--- src/rtl/ksa.sv ---
// ARC4 key-scheduling stage: permutes the shared S memory in place using the key.
// Define KSA_FAST_EQ_EN to skip the read/swap of iterations where j equals i.
module ksa #(
   parameter int KEY_BYTES = 3
) (
   input  logic                   clk,
   input  logic                   rst,
   input  logic                   en,
   output logic                   rdy,
   input  logic [KEY_BYTES*8-1:0] key,
   output logic [7:0]             addr,
   input  logic [7:0]             rddata,
   output logic [7:0]             wrdata,
   output logic                   wren
);

   localparam int KW = (KEY_BYTES > 1) ? $clog2(KEY_BYTES) : 1;

   typedef enum logic [2:0] {
      S_IDLE,
      S_RD_I,
      S_GET_I,
      S_RD_J,
      S_GET_J,
      S_WR_I,
      S_WR_J
   } state_t;

   state_t                 r_state;
   logic [7:0]             r_i;
   logic [7:0]             r_j;
   logic [KW-1:0]          r_kidx;
   logic [7:0]             r_si;
   logic [7:0]             r_sj;
   logic [KEY_BYTES*8-1:0] r_key;

   logic [7:0]    w_kbyte;
   logic [7:0]    w_jnew;
   logic [KW-1:0] w_kidx_nxt;
   logic          w_last;

   // byte 0 is the most significant byte of the key
   always_comb begin
      w_kbyte = '0;
      for (int b = 0; b < KEY_BYTES; b++) begin
         if (r_kidx == KW'(b)) w_kbyte = r_key[8*(KEY_BYTES-1-b) +: 8];
      end
   end

   assign w_jnew     = r_j + rddata + w_kbyte;
   assign w_last     = (r_i == 8'hFF);
   assign w_kidx_nxt = (r_kidx == KW'(KEY_BYTES-1)) ? '0 : r_kidx + KW'(1);

   always_ff @(posedge clk) begin
      if (rst) begin
         r_state <= S_IDLE;
         r_i     <= '0;
         r_j     <= '0;
         r_kidx  <= '0;
         r_si    <= '0;
         r_sj    <= '0;
         r_key   <= '0;
      end else begin
         unique case (r_state)
            S_IDLE: begin
               if (en) begin
                  r_key   <= key;
                  r_i     <= '0;
                  r_j     <= '0;
                  r_kidx  <= '0;
                  r_state <= S_RD_I;
               end
            end
            S_RD_I: r_state <= S_GET_I;
            S_GET_I: begin
               r_si <= rddata;
               r_j  <= w_jnew;
`ifdef KSA_FAST_EQ_EN
               if (w_jnew == r_i) begin
                  if (w_last) begin
                     r_state <= S_IDLE;
                  end else begin
                     r_i     <= r_i + 8'd1;
                     r_kidx  <= w_kidx_nxt;
                     r_state <= S_RD_I;
                  end
               end else begin
                  r_state <= S_RD_J;
               end
`else
               r_state <= S_RD_J;
`endif
            end
            S_RD_J: r_state <= S_GET_J;
            S_GET_J: begin
               r_sj    <= rddata;
               r_state <= S_WR_I;
            end
            S_WR_I: r_state <= S_WR_J;
            S_WR_J: begin
               if (w_last) begin
                  r_state <= S_IDLE;
               end else begin
                  r_i     <= r_i + 8'd1;
                  r_kidx  <= w_kidx_nxt;
                  r_state <= S_RD_I;
               end
            end
            default: r_state <= S_IDLE;
         endcase
      end
   end

   always_comb begin
      rdy    = 1'b0;
      wren   = 1'b0;
      addr   = r_i;
      wrdata = 8'h00;
      unique case (r_state)
         S_IDLE: rdy = 1'b1;
         S_RD_J, S_GET_J: addr = r_j;
         S_WR_I: begin
            wrdata = r_sj;
            wren   = 1'b1;
         end
         S_WR_J: begin
            addr   = r_j;
            wrdata = r_si;
            wren   = 1'b1;
         end
         default: ;
      endcase
   end

endmodule

--- config.mk ---
export PLATFORM = asap7
export DESIGN_NAME = ksa
export DESIGN_NICKNAME = d
export VERILOG_FILES = /design/src/rtl/ksa.sv
export SDC_FILE = /design/constraint.sdc
export NUM_CORES = 1
export LEC_CHECK = 0
export ABC_CLOCK_PERIOD_IN_PS = 530
export BUFFER_PORTS_ARGS = -buffer_cell BUFx3_ASAP7_75t_R
export CAP_MARGIN = 10
export CORE_MARGIN = 1.5
export CORE_UTILIZATION = 35
export CORNER = TC
export DETAILED_ROUTE_END_ITERATION = 8
export GPL_ROUTABILITY_DRIVEN = 0
export PLACE_DENSITY = 0.57
export SYNTH_ARGS = -nofsm -noshare
export SYNTH_HDL_FRONTEND = slang
export SYNTH_SLANG_ARGS = --single-unit
--- constraint.sdc ---
# times in ps, capacitances in fF
create_clock -name clk -period 530 [get_ports clk]
set_input_delay 53 -clock clk [delete_from_list [all_inputs] [get_ports clk]]
set_output_delay 53 -clock clk [all_outputs]
set_load 2 [all_outputs]
; ---- After elaboration in Yosys (flattened, before gate mapping)
; Index checks and enable logic that the tools add are counted.
[word_totals]
register_bits = 61
elab_cells = 49
output_inout_bits = 18
[classes]
reduce_logical = 9
add_sub_neg = 4
muxes = 18
eq_ne = 11
[ops]
columns = op, n
row1 = $mux W8, 6
row2 = $pmux W8 S2, 3
row3 = $pmux W3 S7, 1
row4 = $add A8 B8 Y8, 2
row5 = $eq A3 B3 Y1 const B, 3
row6 = $add A8 B1 Y8 const B, 1
row7 = $eq A8 B8 Y1 const B, 1
row8 = $eq A3 B2 Y1 const B, 2
row9 = $mux W2, 3
row10 = $ne A2 B2 Y1 const B, 2
row11 = $pmux W2 S2, 1
row12 = $reduce_and A2 Y1, 2
row13 = $reduce_bool A2 Y1, 2
row14 = $eq A3 B1 Y1 const B, 1
row15 = $logic_not A3 Y1, 1
row16 = $mux W1, 3
row17 = $mux W3, 1
row18 = $reduce_and A3 Y1, 1
row19 = $reduce_or A3 Y1, 1
row20 = $add A2 B1 Y2 const B, 1
row21 = $eq A2 B1 Y1 const B, 1
row22 = $eq A2 B2 Y1 const B, 1
row23 = $logic_not A2 Y1, 1
row24 = $reduce_or A2 Y1, 1

; ---- Longest topological paths before layout
; Gate-level depths: netlist of run 1.
[depth]
depth_word = 6
mapped_depth = 15
depth_no_buf = 13

; ---- Worst setup path before layout of run 1
; OpenSTA, ideal clock, no wires.
[synth_timing]
kind = register to register
from = reg r_kidx[1]
to = reg r_j[5]
n_path_buf = 2
stages_incl_launch_ff = 14
period_less_slack_ps = 474.8
slack_ps = 55.2
required_time_ps = 512.7
arrival_ps = 457.4
path_cell_list = DFFHQNx1 -> BUFx2 -> BUFx2 -> OA211x2 -> AO21x1 -> FAx1 -> NOR2x1 -> FAx1 -> MAJx2 -> AO21x1 -> AND2x2 -> XNOR2x2 -> OAI22x1 -> AND2x2
[synth_via]
elab_chain_cells = 6
[synth_lines]
columns = element, line
row1 = start: declaration, 32  ; logic [KW-1:0] r_kidx;
row2 = start signal: assignment, 105  ; r_kidx <= w_kidx_nxt;
row3 = $logic_not A2 Y1, 46  ; if (r_kidx == KW'(b)) w_kbyte = r_key[8*(KEY_BYTES-1-b) +: 8];
row4 = $mux W8 (2 in series), 46
row5 = $mux W8 *, 46
row6 = $add A8 B8 Y8 *, 50  ; assign w_jnew = r_j + rddata + w_kbyte;
row7 = $pmux W8 S2 *, 64  ; unique case (r_state)
row8 = end signal: assignment, 77  ; r_j <= w_jnew;
row9 = end: declaration, 31  ; logic [7:0] r_j;
; Mark *: on every way between the ends. The rest lies on a longest branch, timed or not.
; A chain may end at the register's enable or synchronous reset.

; ---- Worst setup path after layout of run 1
; Ends and elaborated chain as after synthesis.

==> flow_summary.ini, run 1 <==
[clocking]
h-tree-depth = 3
clk_latency_ps = 62
cts_root_buf = BUFx4
clockBufferDepth = 2
hold_buffers = 0
clk_pin_slew_ps = 19
cts_tree = built
cts_buffers = 9
cts_sinks = 61
postCtsSetupBuffers = 0
post_cts_resized = 0

[place]
dp.cells = 483
dp_hpwl_microns = 729
dpl-instance-area_sq_um = 53.6
dpl_worst_slack_ps = 51.9
port-buffer-count = 52

[sta]
fin_tns_setup_ps = 0
period_needed_ps = 478
setup-violations-final = 0
clock_skew_ps = 3.50
tightest_slew_ps = 251
holdWs_ps = 17.2
relSlewSlack_pct = 21.4
fmax_ghz = 2.09
post-route-worst-setup-slack_ps = 51.7
drv_slew = 0
finalHoldViolations = 0
finalCritPeriodShare_pct = 90.3
rsz0062_at_grt = false

[power_and_ir_drop]
p_leak_nw = 49.4
peakVddDrop_uv = 1970
pwr_density_cell_mw_per_mm2 = 6090
p_total_mw = 0.335

[synth]
syn-num-nets = 410
yosys_warnings = 1
seq_area_frac_synth_pct = 36.9
syn_area_sq_um = 48.3
synth_ff_type = DFFHQNx1
ys_ff_latch = 61
postSynthCellCount = 367
synth_cell_type_count = 35
async_flop_share_pct = 0
syn_area_per_cell_sq_um = 0.131

[detailed_routing]
dr_wl_m4_microns = 86
wl_m3_microns = 430
firstDrtPassIters = 4
drt_drc_violations_left = 0
wirelength_microns = 962
drt_iter0_drc = 77
ant_nets = 0
via_per_inst = 6.72
routed-via-count = 3349
wl_per_cell_microns = 1.93
wirelength_m2_microns = 413

[final_layout]
num_antenna_cells = 0
final_common_cell = DFFHQNx1
final_core_util_pct = 40.4
layout_common_cells = DFFHQNx1, BUFx3, OA211x2
areaGrowthSynthToFinish_pct = 14.0
nets = 451
drive_gt1_share_pct = 45.4
finalInstanceArea_sq_um = 55.0
final_cell_count_no_fill = 498

[floorplan]
start_util_pct = 35.5
core_sq_um = 136
boundaryPins = 53
die_area_sq_um = 217
fp.dieW_microns = 14.7
row_count = 43
die_h_microns = 14.7

[status]
status = finished, final reports clean

[worst_setup_path]
crit_fanout = 10
r2r_slack_ps = 52
crit_required_ps = 580
cp_data_arrival_time_ps = 529
crit_type = reg2reg
endpoint_kind = flop
crit_start = r_kidx[1]$_SDFFE_PP0P_
crit_path_start_kind = flop
r2r_start = r_kidx[1]$_SDFFE_PP0P_

[hold_path]
hold_class = in2reg
hold_start = rst

[grt]
grt_max_degree = 48
grt_pass1_vias = 3082
grt.overflow.total = 0
grt_usage_pct = 5.63
grt_pass1_wl_microns = 1520

[run]
drv_cap = 0
-- kinds of logic (layout without fill, tap and decap cells) --
group,count (synthesis),after routing,share of synthesized area [%]
buffers and inverters,66,111,7.95
adder cells (fa/ha/maj),10,10,3.93
XOR/XNOR,13,13,4.32
flip-flops,61,61,36.9
AO/OA/AOI/OAI,111,111,27.0
AND/OR/NAND/NOR,106,106,19.9
-- worst max-delay path: stages, from the launching register on --
cell and delay [ps]:
DFFHQNx1 86, NAND2x1 14, OA211x2 37, AO21x1 27, FAx1 84, INVx1 31
FAx1 35, MAJx2 38, AO21x1 25, AND2x2 22, XNOR2x2 27, OAI22x1 13
AND2x2 25
-- path summary, 6_finish.rpt --
| path | end | depth (start not counted) |
|---|---|---|
| setup / recovery | r_j[5]$_SDFFE_PP0P_ | 12 |
| hold / removal | r_i[2]$_SDFFE_PP0P_ | 2 |
| setup reg to reg | r_j[5]$_SDFFE_PP0P_ | 12 |
| hold reg to reg | r_i[6]$_SDFFE_PP0P_ | 1 |
-- flip-flops by register name, indices dropped and copies added (netlist names) --
register	flops
r_kidx	2
r_sj	8
r_si	8
r_key	24
r_j	8
r_state	3
r_i	8
-- per-layer routing --
layer	share of wire (%)	track usage, %
M6	0	0
M2	43	12.9
M3	45	10.1
M4	8.9	3.03
M5	3.3	1.59
M7	0	0
-- where the power goes --
group | leakage, nW | switching (mW) | internal (mW)
clock | 1.63 | 0.0469 | 0.0435
sequential | 13.6 | 0.00686 | 0.150
combinational | 34.1 | 0.0410 | 0.0465
total | 49.4 | 0.0947 | 0.240
-- cells in the mapped netlist (4+ instances only) --
master | count | share of area [%]
XNOR2x2 | 10 | 3.3
AO21x1 | 14 | 2.5
AOI21x1 | 7 | 1.7
OR2x2 | 17 | 3.1
OR3x1 | 14 | 2.5
OAI21x1 | 4 | 0.97
NOR2x1 | 9 | 1.6
AND2x2 | 12 | 2.2
OA21x2 | 13 | 2.7
DFFHQNx1 | 61 | 37
OAI22x1 | 14 | 4.2
INVx1 | 40 | 3.6
OA211x2 | 51 | 12
BUFx2 | 23 | 3.5
NAND2x1 | 42 | 7.6
FAx1 | 8 | 3.4
-- cell type report --
| cell class | instances | area, sq um |
|---|---|---|
| clock inverter | 1 | 0.0729 |
| fill | 694 | 81.0 |
| clock buffer | 14 | 1.37 |
| multi-input combinational | 240 | 26.6 |
| tap | 86 | 2.51 |
| sequential | 61 | 17.8 |
| inverter | 40 | 1.75 |
| timing repair buffer | 56 | 4.90 |
(Power assumes the default switching activity.)
==> inputs of run 2 (changes only) <==
--- a/config.mk
+++ b/config.mk
@@ -13,7 +13,7 @@
 export CORNER = TC
 export DETAILED_ROUTE_END_ITERATION = 8
 export GPL_ROUTABILITY_DRIVEN = 0
-export PLACE_DENSITY = 0.57
+export PLACE_DENSITY_LB_ADDON = 0.2
 export SYNTH_ARGS = -nofsm -noshare
 export SYNTH_HDL_FRONTEND = slang
 export SYNTH_SLANG_ARGS = --single-unit
==> flow_summary.ini, run 2 (synthesis gave the netlist of run 1 again) <==
[status]
status = finished, final reports clean

[place]
port-buffer-count = 52
dpl_worst_slack_ps = 53.5
dp.cells = 484
dp_hpwl_microns = 752

[worst_setup_path]
critPathSlowestCell = FAx1
cp_data_arrival_time_ps = 523
r2r_slack_ps = 58
crit_fanout = 11
crit_required_ps = 581
endpoint_kind = flop
cp_slowest_stage_delay_ps = 84
crit_path_start_kind = flop
cp_cell_sequence = INVx1 > AND2x2 > AO21x1 > FAx1 > INVx1 > FAx1 > MAJx2 > AO21x1 > AND2x2 > XNOR2x2 > OAI22x1 > AND2x2
crit_type = reg2reg
crit_top_cell = AND2x2

[clocking]
hold_buffers = 0
clk_pin_slew_ps = 19
post_cts_resized = 0
cts_root_buf = BUFx4
postCtsSetupBuffers = 0
cts_sinks = 61
clk_latency_ps = 62
cts_buffers = 9
cts_tree = built
h-tree-depth = 3
clockBufferDepth = 2

[detailed_routing]
drt_drc_violations_left = 0
wirelength_microns = 988
firstDrtPassIters = 4
drt_iter0_drc = 78
ant_nets = 0
routed-via-count = 3256
via_per_inst = 6.53
wl_per_cell_microns = 1.98

[floorplan]
start_util_pct = 35.5
die_area_sq_um = 217
boundaryPins = 53
die_h_microns = 14.7
fp.dieW_microns = 14.7
row_count = 43
core_sq_um = 136

[grt]
grt.overflow.total = 0
grt_usage_pct = 5.81
grt_max_degree = 34
grt_pass1_wl_microns = 1570
grt_pass1_vias = 3232

[power_and_ir_drop]
pwr_density_cell_mw_per_mm2 = 6280
peakVddDrop_uv = 1570
p_leak_nw = 50.0

[sta]
finalCritPeriodShare_pct = 89.1
fin_tns_setup_ps = 0
drv_slew = 0
fmax_ghz = 2.12
clock_skew_ps = 3.63
period_needed_ps = 472
rsz0062_at_grt = false
setup-violations-final = 0
relSlewSlack_pct = 22.9
post-route-worst-setup-slack_ps = 58.0
tightest_slew_ps = 247
finalHoldViolations = 0

[final_layout]
areaGrowthSynthToFinish_pct = 14.7
final.fill_count = 712
final_core_util_pct = 40.7
num_antenna_cells = 0
layout_common_cells = DFFHQNx1, BUFx3, OA211x2
largest_reg_flops = 24
nets = 452
final_cell_count_no_fill = 499
final_common_cell = DFFHQNx1
drive_gt1_share_pct = 45.5
regMostFlops = r_key

[run]
drv_cap = 0

[hold_path]
hold_class = in2reg
==> run 2: worst max-delay path, delay by kind of cell, from the launching register on <==
| family | cells | cell delay [ps] |
|---|---|---|
| AOI/OAI and AO/OA | 3 | 67 |
| DFF | 1 | 78 |
| buffers and inverters | 2 | 50 |
| and+or+nand+nor | 3 | 80 |
| adders and majority gates | 3 | 158 |
| xor gates and xnor gates | 1 | 27 |
==> run 2: where the power goes <==
group / switching [mW] / internal (mW)
logic: 0.0409 / 0.0465
registers: 0.00688 / 0.150
clock network: 0.0479 / 0.0550
total: 0.0957 / 0.252
==> run 2: per-layer routing <==
layer	GRT usage [%]	wire (microns)	share of wire, %
M2	12.5	412	42
M3	11.3	476	48
M4	2.05	55	5.6
M5	2.51	44	4.5
M6	0	0	0
M7	0	0	0
==> run 2: final cells by class <==
type	instances	area [sq um]	area share, %
multi-input combinational	240	26.6	48.1
sequential	61	17.8	32.1
timing repair buffer	57	4.99	9.01
tap	86	2.51	4.53
inverter	40	1.75	3.16
clock buffer	15	1.66	3.00
==> run 2: path summary, 6_finish.rpt <==
check	depth (start not counted)	to	startpoint
max	12	r_j[5]$_SDFFE_PP0P_	r_kidx[0]$_SDFFE_PP0P_
min	2	r_i[2]$_SDFFE_PP0P_	rst
max reg2reg	12	r_j[5]$_SDFFE_PP0P_	r_kidx[0]$_SDFFE_PP0P_
min reg2reg	1	r_i[6]$_SDFFE_PP0P_	r_i[7]$_SDFFE_PP0P_
==> run 2: stage by stage <==
stage	total power [mW]	instance area [sq um]	hold slack, ps
after floorplan	0.235	48.3	59.0
after global placement	0.250	53.7	63.1
after detailed placement	0.251	53.7	62.5
after CTS	0.350	55.3	13.8
after global routing	0.360	55.3	12.6
final	0.348	55.3	16.3
